This design was run with modified .lib files in place of the original ASAP7 PDK's. Gate delays, capacitances and power were changed (see the excerpt below), so these are not the results of the original ASAP7. The PDK's .lef, .gds and wire RC files are unchanged.

==> src/rtl/pipeline_ctrl.sv <==
// rtl/pipeline_ctrl.sv - RV32 5-stage pipeline control: decode, ID/EX/MEM/WB control stages, hazards, forwarding
module pipeline_ctrl #(
  parameter int REG_AW = 5,
  parameter int FWD_EN = 1
) (
  input  logic              clk,
  input  logic              rst_n,
  input  logic [6:0]        opcode_id,
  input  logic [REG_AW-1:0] rs1_id,
  input  logic [REG_AW-1:0] rs2_id,
  input  logic [REG_AW-1:0] rd_id,
  input  logic              branch_taken_ex,
  input  logic              mem_hold,
  output logic              stall,
  output logic              flush,
  output logic              alusrc_ex,
  output logic              branch_ex,
  output logic [1:0]        aluop_ex,
  output logic              illegal_ex,
  output logic [1:0]        forward_a,
  output logic [1:0]        forward_b,
  output logic              memread_mem,
  output logic              memwrite_mem,
  output logic              memtoreg_wb,
  output logic              regwrite_wb,
  output logic [REG_AW-1:0] rd_ex,
  output logic [REG_AW-1:0] rd_mem,
  output logic [REG_AW-1:0] rd_wb
);

  localparam logic [6:0] OP_R   = 7'b0110011;
  localparam logic [6:0] OP_I   = 7'b0010011;
  localparam logic [6:0] OP_LW  = 7'b0000011;
  localparam logic [6:0] OP_SW  = 7'b0100011;
  localparam logic [6:0] OP_BR  = 7'b1100011;

  logic       d_regwrite, d_memtoreg, d_memread, d_memwrite, d_alusrc, d_branch, d_illegal;
  logic [1:0] d_aluop;
  logic       use_rs1, use_rs2;

  logic              regwrite_ex, memtoreg_ex, memread_ex, memwrite_ex;
  logic [REG_AW-1:0] rs1_ex, rs2_ex;
  logic              regwrite_mem, memtoreg_mem;
  logic              hazard, taken, bubble;
  logic [1:0]        sel_a, sel_b;

  always_comb begin
    d_regwrite = 1'b0;
    d_memtoreg = 1'b0;
    d_memread  = 1'b0;
    d_memwrite = 1'b0;
    d_alusrc   = 1'b0;
    d_branch   = 1'b0;
    d_illegal  = 1'b0;
    d_aluop    = 2'b00;
    use_rs1    = 1'b1;
    use_rs2    = 1'b0;
    case (opcode_id)
      OP_R:  begin d_regwrite = 1'b1; d_aluop = 2'b10; use_rs2 = 1'b1; end
      OP_I:  begin d_alusrc = 1'b1; d_regwrite = 1'b1; d_aluop = 2'b11; end
      OP_LW: begin d_alusrc = 1'b1; d_memtoreg = 1'b1; d_regwrite = 1'b1; d_memread = 1'b1; end
      OP_SW: begin d_alusrc = 1'b1; d_memwrite = 1'b1; use_rs2 = 1'b1; end
      OP_BR: begin d_branch = 1'b1; d_aluop = 2'b01; use_rs2 = 1'b1; end
      default: begin d_illegal = 1'b1; use_rs1 = 1'b0; end
    endcase
  end

  assign hazard = memread_ex && (rd_ex != '0) &&
                  ((use_rs1 && (rs1_id == rd_ex)) || (use_rs2 && (rs2_id == rd_ex)));
  assign taken  = branch_ex & branch_taken_ex;
  assign bubble = taken | hazard;
  assign stall  = mem_hold | (hazard & ~taken);
  assign flush  = taken & ~mem_hold;

  // ID/EX stage
  always_ff @(posedge clk or negedge rst_n) begin
    if (!rst_n) begin
      regwrite_ex <= 1'b0; memtoreg_ex <= 1'b0; memread_ex <= 1'b0; memwrite_ex <= 1'b0;
      alusrc_ex   <= 1'b0; branch_ex   <= 1'b0; illegal_ex <= 1'b0; aluop_ex    <= 2'b00;
      rd_ex <= '0; rs1_ex <= '0; rs2_ex <= '0;
    end else if (!mem_hold) begin
      if (bubble) begin
        regwrite_ex <= 1'b0; memtoreg_ex <= 1'b0; memread_ex <= 1'b0; memwrite_ex <= 1'b0;
        alusrc_ex   <= 1'b0; branch_ex   <= 1'b0; illegal_ex <= 1'b0; aluop_ex    <= 2'b00;
        rd_ex <= '0; rs1_ex <= '0; rs2_ex <= '0;
      end else begin
        regwrite_ex <= d_regwrite; memtoreg_ex <= d_memtoreg;
        memread_ex  <= d_memread;  memwrite_ex <= d_memwrite;
        alusrc_ex   <= d_alusrc;   branch_ex   <= d_branch;
        illegal_ex  <= d_illegal;  aluop_ex    <= d_aluop;
        rd_ex <= rd_id; rs1_ex <= rs1_id; rs2_ex <= rs2_id;
      end
    end
  end

  // EX/MEM and MEM/WB stages
  always_ff @(posedge clk or negedge rst_n) begin
    if (!rst_n) begin
      regwrite_mem <= 1'b0; memtoreg_mem <= 1'b0; memread_mem <= 1'b0; memwrite_mem <= 1'b0;
      rd_mem <= '0;
      regwrite_wb <= 1'b0; memtoreg_wb <= 1'b0; rd_wb <= '0;
    end else if (!mem_hold) begin
      regwrite_mem <= regwrite_ex; memtoreg_mem <= memtoreg_ex;
      memread_mem  <= memread_ex;  memwrite_mem <= memwrite_ex;
      rd_mem       <= rd_ex;
      regwrite_wb  <= regwrite_mem; memtoreg_wb <= memtoreg_mem; rd_wb <= rd_mem;
    end
  end

  always_comb begin
    sel_a = 2'b00;
    sel_b = 2'b00;
    if (regwrite_mem && (rd_mem != '0) && (rd_mem == rs1_ex))     sel_a = 2'b10;
    else if (regwrite_wb && (rd_wb != '0) && (rd_wb == rs1_ex))   sel_a = 2'b01;
    if (regwrite_mem && (rd_mem != '0) && (rd_mem == rs2_ex))     sel_b = 2'b10;
    else if (regwrite_wb && (rd_wb != '0) && (rd_wb == rs2_ex))   sel_b = 2'b01;
  end

  assign forward_a = (FWD_EN != 0) ? sel_a : 2'b00;
  assign forward_b = (FWD_EN != 0) ? sel_b : 2'b00;

endmodule
==> config.mk <==
export PLATFORM = asap7
export DESIGN_NAME = pipeline_ctrl
export DESIGN_NICKNAME = d
export VERILOG_FILES = /design/src/rtl/pipeline_ctrl.sv
export SDC_FILE = /design/constraint.sdc
export NUM_CORES = 1
export LEC_CHECK = 0
export BC_NLDM_LIB_FILES = /design/modified/asap7sc7p5t_AO_RVT_FF_nldm_211120.lib /design/modified/asap7sc7p5t_INVBUF_RVT_FF_nldm_220122.lib /design/modified/asap7sc7p5t_OA_RVT_FF_nldm_211120.lib /design/modified/asap7sc7p5t_SIMPLE_RVT_FF_nldm_211120.lib /design/modified/asap7sc7p5t_SEQ_RVT_FF_nldm_220123.lib
export BUFFER_PORTS_ARGS = -buffer_cell BUFx3_ASAP7_75t_R
export CELL_PAD_IN_SITES_DETAIL_PLACEMENT = 0
export CELL_PAD_IN_SITES_GLOBAL_PLACEMENT = 2
export CORE_ASPECT_RATIO = 0.6
export CORE_MARGIN = 1
export CORE_UTILIZATION = 36
export CORNER = BC
export CTS_BUF_LIST = BUFx16f_ASAP7_75t_R
export CTS_CLUSTER_DIAMETER = 30
export DETAILED_ROUTE_END_ITERATION = 10
export HOLD_SLACK_MARGIN = 3.0
export PLACE_DENSITY = 0.88
export SYNTH_ARGS = -nofsm -noshare
export SYNTH_HDL_FRONTEND = slang
export SYNTH_SLANG_ARGS = --single-unit
==> constraint.sdc <==
# times in ps, capacitances in fF
create_clock -name clk -period 520 [get_ports clk]
set_input_delay 156 -clock clk [delete_from_list [all_inputs] [get_ports clk]]
set_output_delay 156 -clock clk [all_outputs]
set_load 1 [all_outputs]
==> asap7_excerpts/config.mk <==
# Excerpt of asap7/config.mk
# A value set with ?= is a default, which the design's own settings replace.
export DONT_USE_CELLS          = *x1p*_ASAP7* *xp*_ASAP7*
export DONT_USE_CELLS          += SDF* ICG*
export PLACE_DENSITY ?= 0.60
export MIN_ROUTING_LAYER       ?= M2
export MIN_CLK_ROUTING_LAYER   ?= M4
export MAX_ROUTING_LAYER       ?= M7
==> asap7_excerpts/tech.lef <==
# Excerpt of asap7/lef/asap7_tech_1x_201209.lef
LAYER M2
  TYPE ROUTING ;
  DIRECTION HORIZONTAL ;
  WIDTH 0.018 ;
  PITCH 0.045 0.036 ;
END M2
LAYER M3
  TYPE ROUTING ;
  DIRECTION VERTICAL ;
  PITCH 0.036 ;
  WIDTH 0.018 ;
END M3
LAYER M4
  TYPE ROUTING ;
  DIRECTION HORIZONTAL ;
  PITCH 0.048 ;
  WIDTH 0.024 ;
END M4
LAYER M5
  TYPE ROUTING ;
  DIRECTION VERTICAL ;
  PITCH 0.048 ;
  WIDTH 0.024 ;
END M5
LAYER M6
  TYPE ROUTING ;
  DIRECTION HORIZONTAL ;
  PITCH 0.064 ;
  WIDTH 0.032 ;
END M6
LAYER M7
  TYPE ROUTING ;
  DIRECTION VERTICAL ;
  PITCH 0.064 ;
  WIDTH 0.032 ;
  TYPE ROUTING ;
  DIRECTION VERTICAL ;
END M7
# Excerpt of asap7/lef/asap7sc7p5t_28_R_1x_220121a.lef
SITE asap7sc7p5t
  CLASS CORE ;
  SIZE 0.054 BY 0.270 ;
END asap7sc7p5t
==> asap7_excerpts/setRC.tcl <==
# Excerpt of asap7/setRC.tcl
# kohm/um and fF/um, for estimates until the routed wires are extracted.
set_layer_rc -layer M2 -resistance 4.62311E-02 -capacitance 1.84542E-01
set_layer_rc -layer M3 -resistance 3.63251E-02 -capacitance 1.53955E-01
set_layer_rc -layer M4 -resistance 2.03083E-02 -capacitance 1.89434E-01
set_layer_rc -layer M5 -resistance 1.93005E-02 -capacitance 1.71593E-01
set_layer_rc -layer M6 -resistance 1.18619E-02 -capacitance 1.76146E-01
set_layer_rc -layer M7 -resistance 1.25311E-02 -capacitance 1.47030E-01
set_wire_rc -signal -resistance 3.23151E-02 -capacitance 1.73323E-01
set_wire_rc -clock -resistance 5.13971E-02 -capacitance 1.44549E-01
==> asap7_excerpts/modified/cells.lib <==
/* modified .lib: these are not the original PDK's values */
/* An excerpt, not the whole library; the values are the modified ones that the flow read. It holds,
   for a selection of cell families, the type with the most total area after synthesis of run 1. It
   also covers part of the worst setup path after synthesis of run 1. Some of that path's arcs have
   their delay table, with only the index points near the path's slews and loads. Of an arc's
   conditions, only those that set its delay on the path are kept. The other tables are samples, cut
   to their first index points. Units and nominal conditions, the same in each file, are given once.
   Other cells, attributes and tables are omitted. */
/* /design/modified/asap7sc7p5t_AO_RVT_FF_nldm_211120.lib (modified) */
library (asap7sc7p5t_AO_RVT_FF_nldm_211120) {
  delay_model : table_lookup;
  capacitive_load_unit (1,ff);
  leakage_power_unit : "1pW";
  time_unit : "1ps";
  voltage_unit : "1V";
  nom_voltage : 0.77;
  lu_table_template (delay_template_7x7_x1) {
    variable_1 : input_net_transition;
    variable_2 : total_output_net_capacitance;
  }
  power_lut_template (power_template_7x7_x1) {
    variable_1 : input_transition_time;
    variable_2 : total_output_net_capacitance;
  }
  cell (AO221x2_ASAP7_75t_R) {
    area : 0.16038;
    pin (Y) {
      direction : output;
      function : "(A1 * A2) + (B1 * B2) + (C)";
      timing () {
        related_pin : "B1";
        timing_sense : positive_unate;
        timing_type : combinational;
        when : "(A1 * !A2 * B2 * !C)";
        cell_fall (delay_template_7x7_x1) {
          index_1 ("10, 20");
          index_2 ("1.44, 2.88, 5.76, 11.52");
          values ( \
            "25.0946, 28.0513, 32.8338, 40.8206", \
            "27.8461, 30.803, 35.5729, 43.5738" \
          );
        }
      }
    }
    pin (A1) {
      direction : input;
      capacitance : 0.403437;
    }
    pin (A2) {
      direction : input;
      capacitance : 0.37686;
    }
    pin (B1) {
      direction : input;
      capacitance : 0.439384;
    }
    pin (B2) {
      direction : input;
      capacitance : 0.413591;
    }
    pin (C) {
      direction : input;
      capacitance : 0.411178;
    }
  }
  cell (AO32x1_ASAP7_75t_R) {
    area : 0.11664;
    leakage_power () {
      value : 89.1542;
    }
    pin (Y) {
      direction : output;
      function : "(A1 * A2 * A3) + (B1 * B2)";
      internal_power () {
        related_pin : "B2";
        when : "(!A1 * !A2 * !A3 * B1)";
        rise_power (power_template_7x7_x1) {
          index_1 ("5, 10, 20");
          index_2 ("0.72, 1.44, 2.88");
          values ( \
            "0.0741724, 0.0768708, 0.0799328", \
            "0.0720617, 0.0745714, 0.0776101", \
            "0.0699971, 0.070912, 0.0743662" \
          );
        }
      }
    }
    pin (A1) {
      direction : input;
      capacitance : 0.428068;
    }
    pin (A2) {
      direction : input;
      capacitance : 0.361697;
    }
    pin (A3) {
      direction : input;
      capacitance : 0.398435;
    }
    pin (B1) {
      direction : input;
      capacitance : 0.37415;
    }
    pin (B2) {
      direction : input;
      capacitance : 0.341179;
    }
  }
}
/* /design/modified/asap7sc7p5t_INVBUF_RVT_FF_nldm_220122.lib (modified) */
library (asap7sc7p5t_INVBUF_RVT_FF_nldm_211120) {
  lu_table_template (delay_template_7x7_x1) {
    variable_1 : input_net_transition;
    variable_2 : total_output_net_capacitance;
  }
  cell (BUFx3_ASAP7_75t_R) {
    area : 0.08748;
    leakage_power () {
      value : 108.286;
    }
    pin (Y) {
      direction : output;
      function : "A";
    }
    pin (A) {
      direction : input;
      capacitance : 0.568681;
    }
  }
  cell (BUFx6f_ASAP7_75t_R) {
    area : 0.1458;
    pin (Y) {
      direction : output;
      function : "A";
      timing () {
        related_pin : "A";
        timing_sense : positive_unate;
        timing_type : combinational;
        cell_fall (delay_template_7x7_x1) {
          index_1 ("10, 20");
          index_2 ("2.88, 5.76, 11.52");
          values ( \
            "14.568, 16.3327, 19.3421", \
            "17.9203, 19.7123, 22.6666" \
          );
        }
      }
    }
    pin (A) {
      direction : input;
      capacitance : 1.09319;
    }
  }
  cell (INVx1_ASAP7_75t_R) {
    area : 0.04374;
    leakage_power () {
      value : 26.4191;
    }
    pin (Y) {
      direction : output;
      function : "!A";
      timing () {
        related_pin : "A";
        timing_sense : negative_unate;
        timing_type : combinational;
        cell_rise (delay_template_7x7_x1) {
          index_1 ("5, 10");
          index_2 ("0.72, 1.44, 2.88");
          values ( \
            "5.09658, 7.03448, 10.8292", \
            "6.54694, 8.68469, 12.4623" \
          );
        }
      }
    }
    pin (A) {
      direction : input;
      capacitance : 0.55381;
    }
  }
}
/* /design/modified/asap7sc7p5t_OA_RVT_FF_nldm_211120.lib (modified) */
library (asap7sc7p5t_OA_RVT_FF_nldm_211120) {
  lu_table_template (delay_template_7x7_x1) {
    variable_1 : input_net_transition;
    variable_2 : total_output_net_capacitance;
  }
  cell (OA21x2_ASAP7_75t_R) {
    area : 0.10206;
    leakage_power () {
      value : 136.152;
    }
    pin (Y) {
      direction : output;
      function : "(A1 * B) + (A2 * B)";
    }
    pin (A1) {
      direction : input;
      capacitance : 0.488502;
    }
    pin (A2) {
      direction : input;
      capacitance : 0.512307;
    }
    pin (B) {
      direction : input;
      capacitance : 0.502694;
    }
  }
  cell (OAI21x1_ASAP7_75t_R) {
    area : 0.11664;
    pin (Y) {
      direction : output;
      function : "(!A1 * !A2) + (!B)";
      timing () {
        related_pin : "A2";
        timing_sense : negative_unate;
        timing_type : combinational;
        cell_rise (delay_template_7x7_x1) {
          index_1 ("5, 10, 20");
          index_2 ("0.72, 1.44");
          values ( \
            "8.46096, 10.5454", \
            "9.7646, 11.8787", \
            "11.7908, 14.2056" \
          );
        }
      }
    }
    pin (A1) {
      direction : input;
      capacitance : 0.978976;
    }
    pin (A2) {
      direction : input;
      capacitance : 0.852347;
    }
    pin (B) {
      direction : input;
      capacitance : 1.08932;
    }
  }
}
/* /design/modified/asap7sc7p5t_SIMPLE_RVT_FF_nldm_211120.lib (modified) */
library (asap7sc7p5t_SIMPLE_RVT_FF_nldm_250407) {
  lu_table_template (delay_template_7x7) {
    variable_1 : input_net_transition;
    variable_2 : total_output_net_capacitance;
  }
  power_lut_template (power_template_7x7) {
    variable_1 : input_transition_time;
    variable_2 : total_output_net_capacitance;
  }
  cell (AND4x1_ASAP7_75t_R) {
    area : 0.10206;
    cell_leakage_power : 80.3207;
    leakage_power () {
      value : 80.3207;
    }
    pin (Y) {
      direction : output;
      function : "(A * B * C * D)";
      timing () {
        related_pin : "A";
        timing_sense : positive_unate;
        timing_type : combinational;
        cell_rise (delay_template_7x7) {
          index_1 ("5, 10, 20");
          index_2 ("0.72, 1.44");
          values ( \
            "27.4094, 31.5642", \
            "29.0763, 33.2293", \
            "32.8077, 36.9418" \
          );
        }
      }
    }
    pin (A) {
      direction : input;
      capacitance : 0.493193;
    }
    pin (B) {
      direction : input;
      capacitance : 0.460394;
    }
    pin (C) {
      direction : input;
      capacitance : 0.459083;
    }
    pin (D) {
      direction : input;
      capacitance : 0.472542;
    }
  }
  cell (NAND2x1_ASAP7_75t_R) {
    area : 0.08748;
    cell_leakage_power : 56.2276;
    leakage_power () {
      value : 56.2276;
    }
    pin (Y) {
      direction : output;
      function : "(!A) + (!B)";
      timing () {
        related_pin : "A";
        timing_sense : negative_unate;
        timing_type : combinational;
        cell_rise (delay_template_7x7) {
          index_1 ("5, 10, 20");
          index_2 ("0.72, 1.44, 2.88");
          values ( \
            "7.44474, 9.36691, 13.1033", \
            "9.01822, 10.9519, 14.7137", \
            "11.8025, 14.1033, 18.0134" \
          );
        }
      }
    }
    pin (A) {
      direction : input;
      capacitance : 0.776866;
    }
    pin (B) {
      direction : input;
      capacitance : 0.777996;
    }
  }
  cell (NOR3x1_ASAP7_75t_R) {
    area : 0.16038;
    cell_leakage_power : 61.0932;
    leakage_power () {
      value : 61.0932;
    }
    pin (Y) {
      direction : output;
      function : "(!A * !B * !C)";
      timing () {
        related_pin : "A";
        timing_sense : negative_unate;
        timing_type : combinational;
        cell_rise (delay_template_7x7) {
          index_1 ("5, 10");
          index_2 ("0.72, 1.44, 2.88");
          values ( \
            "6.15615, 8.05024, 11.6915", \
            "7.40646, 9.32592, 12.9775" \
          );
        }
      }
    }
    pin (A) {
      direction : input;
      capacitance : 1.24865;
    }
    pin (B) {
      direction : input;
      capacitance : 1.21495;
    }
    pin (C) {
      direction : input;
      capacitance : 1.18076;
    }
  }
  cell (OR5x1_ASAP7_75t_R) {
    area : 0.11664;
    cell_leakage_power : 79.8624;
    leakage_power () {
      value : 79.8624;
    }
    pin (Y) {
      direction : output;
      function : "(A) + (B) + (C) + (D) + (E)";
      timing () {
        related_pin : "E";
        timing_sense : positive_unate;
        timing_type : combinational;
        cell_fall (delay_template_7x7) {
          index_1 ("5, 10, 20, 40");
          index_2 ("0.72, 1.44");
          values ( \
            "40.9608, 45.0884", \
            "42.0471, 46.1644", \
            "43.9378, 48.0584", \
            "47.0288, 51.1687" \
          );
        }
      }
    }
    pin (A) {
      direction : input;
      capacitance : 0.493586;
    }
    pin (B) {
      direction : input;
      capacitance : 0.454556;
    }
    pin (C) {
      direction : input;
      capacitance : 0.452812;
    }
    pin (D) {
      direction : input;
      capacitance : 0.453166;
    }
    pin (E) {
      direction : input;
      capacitance : 0.488635;
    }
  }
  cell (TIEHIx1_ASAP7_75t_R) {
    area : 0.04374;
    cell_leakage_power : 1.3924;
    leakage_power () {
      value : 1.3924;
    }
    pin (H) {
      direction : output;
      function : "1";
    }
  }
  cell (XNOR2x2_ASAP7_75t_R) {
    area : 0.16038;
    cell_leakage_power : 149.734;
    leakage_power () {
      value : 149.734;
    }
    pin (Y) {
      direction : output;
      function : "(A * B) + (!A * !B)";
      timing () {
        related_pin : "B";
        timing_sense : negative_unate;
        timing_type : combinational;
        when : "!A";
        cell_fall (delay_template_7x7) {
          index_1 ("5, 10");
          index_2 ("1.44, 2.88");
          values ( \
            "41.2608, 45.6199", \
            "43.277, 47.6275" \
          );
        }
      }
      internal_power () {
        related_pin : "B";
        rise_power (power_template_7x7) {
          index_1 ("5, 10, 20");
          index_2 ("1.44, 2.88");
          values ( \
            "1.07626, 1.09324", \
            "1.06598, 1.08195", \
            "1.05974, 1.07603" \
          );
        }
      }
    }
    pin (A) {
      direction : input;
      capacitance : 0.995661;
    }
    pin (B) {
      direction : input;
      capacitance : 0.933193;
    }
  }
}
/* /design/modified/asap7sc7p5t_SEQ_RVT_FF_nldm_220123.lib (modified) */
library (asap7sc7p5t_SEQ_RVT_FF_nldm_220123) {
  lu_table_template (delay_template_7x7) {
    variable_1 : input_net_transition;
    variable_2 : total_output_net_capacitance;
  }
  power_lut_template (passive_power_template_7x1) {
    variable_1 : input_transition_time;
  }
  cell (DFFASRHQNx1_ASAP7_75t_R) {
    area : 0.37908;
    leakage_power () {
      value : 255.499;
    }
    pin (QN) {
      direction : output;
      function : "IQN";
      timing () {
        related_pin : "CLK";
        timing_sense : non_unate;
        timing_type : rising_edge;
        cell_rise (delay_template_7x7) {
          index_1 ("5, 10, 20");
          index_2 ("0.72, 1.44, 2.88");
          values ( \
            "50.9826, 55.8566, 63.9015", \
            "53.0734, 57.9614, 66.0101", \
            "56.8102, 61.6987, 69.7467" \
          );
        }
      }
    }
    pin (CLK) {
      direction : input;
      capacitance : 0.382396;
      internal_power () {
        when : "(!D * !RESETN * !SETN * !QN)";
        rise_power (passive_power_template_7x1) {
          index_1 ("5, 10");
          values ( \
            "0.217425, 0.214279" \
          );
        }
      }
    }
    pin (D) {
      direction : input;
      capacitance : 0.473806;
    }
    pin (RESETN) {
      direction : input;
      capacitance : 0.610211;
    }
    pin (SETN) {
      direction : input;
      capacitance : 0.88499;
    }
    ff (IQN,IQNN) {
      clear : "!SETN";
      clocked_on : "CLK";
      next_state : "!D";
      preset : "!RESETN";
    }
  }
}
The following results are with the modified .lib, not the original.
Word-level counts from Yosys, hierarchy flattened. Index checks and enable logic that the tools add are counted.

Register bits after elaboration: 38. Input port bits: 26. Output and inout port bits: 30. Word-level logic and storage cells: 76.

Equal/unequal tests: 11. Mux-type cells: 23. Bitwise logic cells: 7. Reductions and logical operators: 18.

Operators with widths (count): 5-bit equality test (6); 1-bit two-way mux (16); 5-bit two-way mux (3); 5-bit nonzero test (3); 7-bit by 6-bit equality test with 1-bit output (second input constant) (2); 1-bit logical AND (10); 3-bit OR reduction (3); 7-bit by 2-bit equality test with 1-bit output (second input constant) (1); 7-bit by 5-bit equality test with 1-bit output (second input constant) (1); 7-bit equality test (second input constant) (1); 2-bit two-way mux (3); 2-bit case mux with 3 select lines (1); 5-bit OR reduction (1); 1-bit bitwise AND (3); 1-bit inverter (2); 1-bit bitwise OR (2); 1-bit logical OR (1).

Longest topological paths before layout. Gate-level depths: netlist of run 1.

Depth in word-level cells: 8. Depth in mapped cells: 7.

Worst setup path after synthesis of run 1. Ideal clock, no wire load.

Kind: in2out. Start point: input rs2_id[0]. End point: output stall. Arrival: 319.6 ps. Data required time: 364.0 ps. Path slack: 44.4 ps. Stages on the path: 6. Path buffers: 1. Path through: XNOR2x2 -> OR5x1 -> OR4x1 -> AO221x2 -> BUFx6f -> OAI21x1.

Longest elaborated chain between the ends: 6.

RTL lines: start: declaration (RTL line 10) `input logic [REG_AW-1:0] rs2_id,`; 5-bit equality test (RTL line 69) `((use_rs1 && (rs1_id == rd_ex)) || (use_rs2 && (rs2_id == rd_ex)));`; 1-bit logical AND (RTL line 69); 1-bit logical OR (RTL line 69); 1-bit logical AND (RTL line 68) `assign hazard = memread_ex && (rd_ex != '0) &&`; 1-bit bitwise AND (RTL line 72) `assign stall = mem_hold | (hazard & ~taken);`; 1-bit bitwise OR (RTL line 72); end: declaration (RTL line 14) `output logic stall,`.

Every way passes these cells.

Worst setup path after layout of run 1. Ends and elaborated chain as after synthesis.

The excerpt's cells in the synthesized netlist of run 1.
Instances and area: DFFASRHQNx1 (count 38, area of all instances 14.405 um2); XNOR2x2 (count 20, area of all instances 3.208 um2); AO32x1 (count 20, area of all instances 2.333 um2); OA21x2 (count 19, area of all instances 1.939 um2); INVx1 (count 44, area of all instances 1.925 um2); BUFx3 (count 17, area of all instances 1.487 um2); NAND2x1 (count 15, area of all instances 1.312 um2); AND4x1 (count 6, area of all instances 0.612 um2); OR5x1 (count 4, area of all instances 0.467 um2); NOR3x1 (count 2, area of all instances 0.321 um2); BUFx6f (count 2, area of all instances 0.292 um2); AO221x2 (count 1, area of all instances 0.160 um2); OAI21x1 (count 1, area of all instances 0.117 um2); TIEHIx1 (count 1, area of all instances 0.044 um2); types not in the excerpt (11) (count 42, area of all instances 4.403 um2); total (count 232, area of all instances 33.024 um2).

Worst setup path after synthesis of run 1, arc by arc. Ideal clock, no wire load.

Kind: in2out. Input arrival: 156.0 ps.

Arcs: XNOR2x2 (timing arc B -> Y, transitions rise -> fall, input transition 0.0 ps, load capacitance 0.49 fF, cell delay 36.4 ps, output arrival 192.4 ps); OR5x1 (timing arc E -> Y, transitions fall -> fall, input transition 11.4 ps, load capacitance 0.57 fF, cell delay 41.5 ps, output arrival 233.8 ps); OR4x1 (timing arc A -> Y, transitions fall -> fall, input transition 13.7 ps, load capacitance 0.44 fF, cell delay 29.4 ps, output arrival 263.2 ps); AO221x2 (timing arc B1 -> Y, transitions fall -> fall, input transition 11.4 ps, load capacitance 3.26 fF, cell delay 29.1 ps, output arrival 292.3 ps); BUFx6f (timing arc A -> Y, transitions fall -> fall, input transition 15.3 ps, load capacitance 4.38 fF, cell delay 17.3 ps, output arrival 309.6 ps); OAI21x1 (timing arc A2 -> Y, transitions fall -> rise, input transition 8.0 ps, load capacitance 1.00 fF, cell delay 10.1 ps, output arrival 319.6 ps).

Arrival: 319.6 ps. Data required time: 364.0 ps. Path slack: 44.4 ps.

The following results are with the modified .lib, not the original.
==> impl_metrics.tcl, run 1 <==
set metrics [dict create \
    cp.arrival_ps 334 \
    fin_ws_ps 30.1 \
    coreArea_um2 89.8 \
    gp_congestion 0.536 \
    maxSlewViolCount 0 \
    cts_buffers 5 \
    htree_levels 2 \
    grt_pass1_vias 2064 \
    rsz0062_at_grt "no" \
    async_flop_share_pct 100 \
    power_uw 218 \
    postSynthAreaPerCell_um2 0.142 \
    cp-start-kind "primary input" \
    hpwl_um 513 \
    grt_max_degree 53 \
    critical_path.max_fanout 3 \
    avgRoutedWirePerCell_um 1.91 \
    cp-end-kind "output pin" \
    p_leak_nw 21.8 \
    grt_usage_pct 6.45 \
    cts_tree "built" \
    clk_pin_slew_ps 8 \
    grt-ovfl-total 0 \
    ys_warn_count 1 \
    die_w_um 14.4 \
    period_needed_ps 490 \
    ff2ff_path_depth 6 \
    max-vdd-ir-drop_v 0.00145 \
    vias 2217 \
    via_per_inst 6.21 \
    criticalPathCategory "in2out" \
    cts_resized 0 \
    clock_sinks 38 \
    final-setup-viol-count 0 \
    cts_hold_buffers 0 \
    run_status "finished clean" \
    clk_latency_ps 34 \
    syn-cell-area_um2 33.0 \
    die_h_um 9.42 \
    slew_headroom_pct 68.8 \
    diodes 0 \
    worst_slew_pin_slew_ps 99.8 \
    layout-drive-gt1-share_pct 38.3 \
    wl_m4_um 64 \
    min_period_over_period_pct 94.2 \
    drc 0 \
    die_area_um2 135 \
    skew_ps 1.75 \
    ys_types 25 \
    drv_cap 0 \
    whs_ps 56.2 \
    io_pins 56 \
    drtIter0Drc 102 \
    cts_root_buf "BUFx16f" \
    m2_length_um 324 \
    areaGrowthSynthToFinish_pct 22.0 \
    first_pass_iters 3 \
    wl_m3_um 266 \
    pre_cts_slack_ps 31.5 \
    nNetsFinal 328 \
    fin_setup_tns_ps 0 \
    powerDensity_nw_per_um2 5410 \
    start_util_pct 36.8 \
    whs_path_depth 2 \
    port_buffers 55 \
    utilization_pct 44.9 \
    ant_nets 0 \
    seq_area_frac_synth_pct 43.6 \
    drt-total-wl_um 682 \
    finalHoldViolCount 0 \
    required_ps 364 \
    rows 27 \
    cts_setup_buffers 0 \
    ys.flop_type "DFFASRHQNx1" \
    num-fill-cells 461 \
    clockBufferDepth 2 \
    grt_pass1_wl_mm 1.08 \
    ys_seq_elements 38 \
    holdCritPathClass "reg2reg" \
    synth_cells 232 \
    timing.fmax_ghz 2.04 \
]
synth_stat cells (3+ instances only):
| library cell | instances | area [µm²] |
|---|---|---|
| INVx1 | 44 | 1.92 |
| DFFASRHQNx1 | 38 | 14.4 |
| AO32x1 | 20 | 2.33 |
| XNOR2x2 | 20 | 3.21 |
| OA21x2 | 19 | 1.94 |
| BUFx3 | 17 | 1.49 |
| NAND2x1 | 15 | 1.31 |
| BUFx2 | 12 | 0.875 |
| XOR2x2 | 10 | 1.60 |
| AND4x1 | 6 | 0.612 |
| AND3x1 | 4 | 0.350 |
| OR5x1 | 4 | 0.467 |
| AND2x2 | 3 | 0.262 |
| AO21x1 | 3 | 0.262 |
| NOR2x1 | 3 | 0.262 |
layer usage:
| metal | vias to the layer above | share of wire (%) | GRT usage (%) |
|---|---|---|---|
| M1 | 850 | - | - |
| M2 | 1214 | 48 | 16.5 |
| M3 | 124 | 39 | 9.84 |
| M4 | 29 | 9.4 | 3.54 |
| M5 | 0 | 4.0 | 1.97 |
| M6 | 0 | 0 | 0 |
| M7 | - | 0 | 0 |
kinds of logic (layout without fill, tap and decap cells):
group	count (synthesis)	after routing	synth area share, %
compound gates	47	47	15.7
xor+xnor	30	30	14.6
buf+inv	75	109	13.9
flops	38	38	43.6
other cells	1	38	0.132
simple gates	41	41	12.1
final timing paths:
| check | from | endpoint | slack [ps] |
|---|---|---|---|
| max in group asynchronous | rst_n | rs1_ex[2] | 373 |
| hold reg to reg | alusrc_ex | alusrc_ex | 56 |
| hold / removal | alusrc_ex | alusrc_ex | 56 |
| setup reg to reg | rd_ex[0] | rs1_ex[4] | 236 |
| setup / recovery | rs2_id[0] | stall | 30 |
| min in group asynchronous | rst_n | aluop_ex[0] | 116 |
worst max-delay path, stage by stage:
cell and delay, ps:
BUFx3 11, XNOR2x2 40, OR5x1 43, OR4x1 31, AO221x2 27, OAI21x1 10, BUFx3 15
power by group:
part,switching (mW),internal (mW),leakage (nW),total [mW]
Sequential,0.0122,0.0619,5.83,0.0741
Combinational,0.0238,0.0355,14.6,0.0593
Clock,0.0384,0.0463,1.41,0.0847
Total,0.0744,0.144,21.8,0.218
state kept, by name, indices dropped and copies added, names as in the netlist:
name          flops
memtoreg_wb       1
memread_ex        1
memwrite_ex       1
rs2_ex            5
illegal_ex        1
memwrite_mem      1
aluop_ex          2
branch_ex         1
regwrite_mem      1
regwrite_wb       1
rd_wb             5
rd_ex             5
rs1_ex            5
regwrite_ex       1
rd_mem            5
memtoreg_mem      1
alusrc_ex         1
layout by cell type, fill, tap and decap left out, types with 3 or more instances in the layout:
master and instances:
DFFASRHQNx1 38, XNOR2x2 20, OA21x2 19, AO21x1 3
AND3x1 4, BUFx3 57, NOR2x1 3, AO32x1 20
TIEHIx1 38, NAND2x1 15, XOR2x2 10, AND2x2 3
AND4x1 6, INVx1 46, BUFx16f 5, OR5x1 4
final cells by class:
class / instances / area, µm² / area share, %
inverter: 44 / 1.92 / 4.78
tap: 54 / 1.57 / 3.91
clock buffer: 5 / 1.60 / 3.98
multi-input combinational: 118 / 14.0 / 34.7
sequential: 38 / 14.4 / 35.7
tie: 38 / 1.66 / 4.12
clock inverter: 3 / 0.146 / 0.362
timing repair buffer: 57 / 4.99 / 12.4
stage by stage:
step                cell area [µm²]  cells
finish                         40.3    357
global route                   40.3    357
CTS                            40.3    357
detailed placement             38.5    349
global placement               38.5    349
floorplan                      34.6    269
(Power assumes the default switching activity.)
==> inputs of run 2 (changes only) <==
BUFFER_PORTS_ARGS = unset   (was -buffer_cell BUFx3_ASAP7_75t_R)
CAP_MARGIN = 20   (was unset)
DONT_BUFFER_PORTS = 1   (was unset)
PLACE_DENSITY = 0.8   (was 0.88)
The following results are with the modified .lib, not the original.
==> impl_metrics.tcl, run 2 (synthesis results as in run 1) <==
set metrics [dict create \
    coreArea_um2 89.8 \
    cp-end-kind "output pin" \
    whs_ps 57.3 \
    worst_slew_pin_slew_ps 77.3 \
    slew_headroom_pct 75.8 \
    fin_ws_ps 36.6 \
    rsz0062_at_grt "no" \
    gp_congestion 0.534 \
    drc 0 \
    drt-total-wl_um 683 \
    min_period_over_period_pct 93.0 \
    cts_hold_buffers 0 \
    power.internal_uw 137 \
    cts_buffers 5 \
    p_switching_uw 68.5 \
    final-setup-viol-count 0 \
    diodes 0 \
    drtIter0Drc 31 \
    reg2reg_slack_ps 243 \
    clockBufferDepth 2 \
    layout_commonest_cell "INVx1" \
    cp_top_family "simple AND/OR/NAND/NOR gates" \
    hpwl_um 508 \
    areaGrowthSynthToFinish_pct 7.06 \
    vias 2030 \
    swShare_pct 33.3 \
    period_needed_ps 483 \
    die_area_um2 135 \
    die_w_um 14.4 \
    final_cell_mix "INVx1 (45), DFFASRHQNx1 (38), TIEHIx1 (38), XNOR2x2 (20), AO32x1 (20)" \
    grt-ovfl-total 0 \
    avgRoutedWirePerCell_um 2.28 \
    clk_latency_ps 33 \
    cts_resized 0 \
    required_ps 364 \
    p_clk_share_pct 42.0 \
    grt_pass1_wl_mm 1.04 \
    clock_sinks 38 \
    rows 27 \
    multi_input_area_um2 14.0 \
    clk_pin_slew_ps 8 \
    cts_root_buf "BUFx16f" \
    pre_cts_slack_ps 38.2 \
    cp-start-kind "primary input" \
    p_leak_nw 18.4 \
    port_buffers 0 \
    critical_path.max_fanout 23 \
    drv_cap 0 \
    crit_path_top_delay_cell "AO221x2" \
    power_uw 206 \
    cts_setup_buffers 0 \
    run_status "finished clean" \
    grt_pass1_vias 1838 \
    path_buf_inv 0 \
    layout-drive-gt1-share_pct 24.4 \
    fin_setup_tns_ps 0 \
    grt_max_degree 54 \
    combinationalPowerShare_pct 22.1 \
    ant_nets 0 \
    first_pass_iters 3 \
    via_per_inst 6.77 \
    path_cells "XNOR2x2 -> OR5x1 -> OR4x1 -> AO221x2 -> OAI21x1" \
    max-vdd-ir-drop_v 0.00132 \
    powerDensity_nw_per_um2 5830 \
    utilization_pct 39.4 \
    finalHoldViolCount 0 \
    start_util_pct 36.8 \
    timing.fmax_ghz 2.07 \
    htree_levels 2 \
    nNetsFinal 271 \
    io_pins 56 \
    num-fill-cells 453 \
    skew_ps 1.62 \
    criticalPathCategory "in2out" \
    holdCritPathClass "reg2reg" \
    die_h_um 9.42 \
    grt_usage_pct 6.33 \
    regArea_um2 14.4 \
    p_seq_share_pct 35.9 \
    maxSlewViolCount 0 \
    cp.arrival_ps 327 \
    max_stage_delay_ps 43 \
    cts_tree "built" \
]
-- run 2: cell types whose count changed in the layout (fill, tap and decap cells not counted) --
cell,change
BUFx3,-57
INVx1,-1
INVx4,+1
-- run 2: tightest hold or removal path, cell delays in order, from the launching register on --
cell and delay (ps):
DFFASRHQNx1 50, INVx1 8, AO32x1 15
-- run 2: area by class of cell --
class,instances,area share [%]
Tie cell,38,4.70
Tap cell,54,4.45
Clock inverter,3,0.536
Clock buffer,5,4.54
Sequential cell,38,40.7
Inverter,44,5.44
Multi-Input combinational cell,118,39.6
-- run 2: routing by layer --
layer  wire length [µm]  vias to the layer above  share of wire (%)  track usage, %
M4                   89                       32                 13            4.41
M2                  310                     1137                 45            15.6
M7                    0                        -                  0               0
M3                  243                      125                 36            9.09
M1                    -                      736                  -               -
M5                   38                        0                5.6            2.35
M6                    0                        0                  0               0
-- run 2: worst paths after layout --
path | from | end | depth (start not counted)
setup / recovery | rs2_id[4] | stall | 5
hold / removal | regwrite_ex | regwrite_ex | 2
setup reg to reg | rd_ex[4] | rd_ex[0] | 5
hold reg to reg | regwrite_ex | regwrite_ex | 2
max in group asynchronous | rst_n | rs2_ex[0] | 0
min in group asynchronous | rst_n | rd_wb[1] | 0
-- run 2: power groups by stage --
stage,sequential [mW],clock (mW),combinational (mW)
floorplan,0.0725,0,0.0476
global placement,0.0750,0,0.0454
detailed placement,0.0751,0,0.0457
CTS,0.0743,0.0880,0.0459
global route,0.0752,0.0908,0.0482
finish,0.0740,0.0865,0.0455
-- run 2: per-stage QoR --
stage	instances	instance area (µm²)
after floorplan	269	34.6
after global placement	292	33.6
after detailed placement	292	33.6
after CTS	300	35.4
after global routing	300	35.4
final	300	35.4
==> inputs of run 3 (changes only) <==
PLACE_DENSITY = 0.82   (was 0.8)
RECOVER_POWER = 100   (was unset)
clock period = 400 ps   (was 520 ps; I/O delays follow)
The following results are with the modified .lib, not the original.
==> impl_metrics.tcl, run 3 (synthesis results as in run 1) <==
set metrics [dict create \
    nNetsFinal 272 \
    crit_path_top_delay_cell "OR5x1" \
    max_stage_delay_ps 44 \
    critPathLaunch "rs2_id[0]" \
    wl_m4_um 94 \
    drtIter0Drc 70 \
    clockBufferDepth 2 \
    run_status "finished clean" \
    max-vdd-ir-drop_v 0.00197 \
    ant_nets 0 \
    whs_ps 57.2 \
    fin_ws_ps 9.28 \
    p_leak_nw 18.4 \
    grt_pass1_vias 1871 \
    cts_setup_buffers 0 \
    utilization_pct 39.4 \
    timing.fmax_ghz 2.56 \
    pre_cts_slack_ps 8.93 \
    clk_latency_ps 33 \
    criticalPathCategory "in2out" \
    layout_commonest_cell "INVx1" \
    via_per_inst 6.79 \
    diodes 0 \
    gp_congestion 0.529 \
    vias 2045 \
    rows 27 \
    io_pins 56 \
    start_util_pct 36.8 \
    cp-end-kind "output pin" \
    die_area_um2 135 \
    die_w_um 14.4 \
    hpwl_um 510 \
    timing.rr.start "rd_ex[3]" \
    cts_tree "built" \
    cts_buffers 5 \
    grt_max_degree 54 \
    avgRoutedWirePerCell_um 2.27 \
    cp-start-kind "primary input" \
    finalHoldViolCount 0 \
    slew_headroom_pct 76.3 \
    grt_usage_pct 6.33 \
    maxSlewViolCount 0 \
    powerDensity_nw_per_um2 7460 \
    cts_root_buf "BUFx16f" \
    port_buffers 0 \
    coreArea_um2 89.8 \
    rsz0062_at_grt "no" \
    cts_resized 0 \
    layout-drive-gt1-share_pct 23.9 \
    period_needed_ps 391 \
    holdCritPathClass "reg2reg" \
    grt-ovfl-total 0 \
    clock_sinks 38 \
    skew_ps 1.71 \
    holdCritStartpoint "regwrite_ex" \
    final_cell_mix "INVx1 (47), DFFASRHQNx1 (38), TIEHIx1 (38), XNOR2x2 (20), AO32x1 (20)" \
    drt-total-wl_um 684 \
    path_cells "XNOR2x2 -> OR5x1 -> OR4x1 -> AO221x2 -> OAI21x1" \
    drc 0 \
    design_area_um2 35.4 \
    die_h_um 9.42 \
    required_ps 280 \
    critical_path.max_fanout 2 \
    cp.arrival_ps 271 \
    drv_cap 0 \
    num-fill-cells 439 \
    first_pass_iters 4 \
    fin_setup_tns_ps 0 \
    final-setup-viol-count 0 \
    placed_cell_area_um2 33.7 \
    m2_length_um 296 \
    htree_levels 2 \
    worst_slew_pin_slew_ps 75.9 \
    min_period_over_period_pct 97.7 \
    areaGrowthSynthToFinish_pct 7.11 \
    grt_pass1_wl_mm 1.03 \
    clk_pin_slew_ps 8 \
    wl_m3_um 246 \
    cts_hold_buffers 0 \
]
==> run 3: cell types whose count changed in the layout (fill, tap and decap cells not counted), sizes merged <==
cell / before / now
BUF: 5 / 6
==> run 3: worst paths after layout <==
kind | to | slack [ps] | cells past startpoint
worst min-delay path | regwrite_ex | 57 | 2
max in group asynchronous | rs1_ex[0] | 321 | 0
worst max register to register | rs2_ex[0] | 110 | 6
worst min register to register | regwrite_ex | 57 | 2
min in group asynchronous | rd_wb[4] | 62 | 0
worst max-delay path | stall | 9 | 5
==> run 3: critical path: cells and delay by family <==
| family | cells | cell delay, ps |
|---|---|---|
| compound gates | 2 | 38 |
| simple gates | 2 | 75 |
| xor+xnor | 1 | 37 |
==> run 3: report_power, final <==
| part | leakage (nW) | internal, mW | switching, mW |
|---|---|---|---|
| registers | 5.83 | 0.0805 | 0.0158 |
| logic | 11.2 | 0.0373 | 0.0216 |
| clock network | 1.39 | 0.0600 | 0.0488 |
| total | 18.4 | 0.178 | 0.0862 |
==> run 3: per-layer routing <==
| layer | share of wire (%) | global-route usage, % | vias to the layer above |
|---|---|---|---|
| M1 | - | - | 738 |
| M2 | 43 | 15.3 | 1118 |
| M3 | 36 | 9.23 | 152 |
| M4 | 14 | 4.09 | 37 |
| M5 | 6.9 | 2.95 | 0 |
| M6 | 0 | 0 | 0 |
| M7 | 0 | 0 | - |
==> run 3: per-stage QoR <==
step	instances	power, mW
after detailed placement	293	0.157
final	301	0.264
after global placement	293	0.156
after CTS	301	0.266
after global routing	301	0.274
after floorplan	269	0.156
==> run 3: area by class of cell <==
cell class / count / area (µm²) / area share, %
inverter: 44 / 1.92 / 5.44
timing repair buffer: 1 / 0.0729 / 0.206
clock buffer: 5 / 1.60 / 4.53
sequential: 38 / 14.4 / 40.7
multi-input combinational: 118 / 14.0 / 39.6
tie: 38 / 1.66 / 4.70
clock inverter: 3 / 0.131 / 0.371
tap: 54 / 1.57 / 4.45
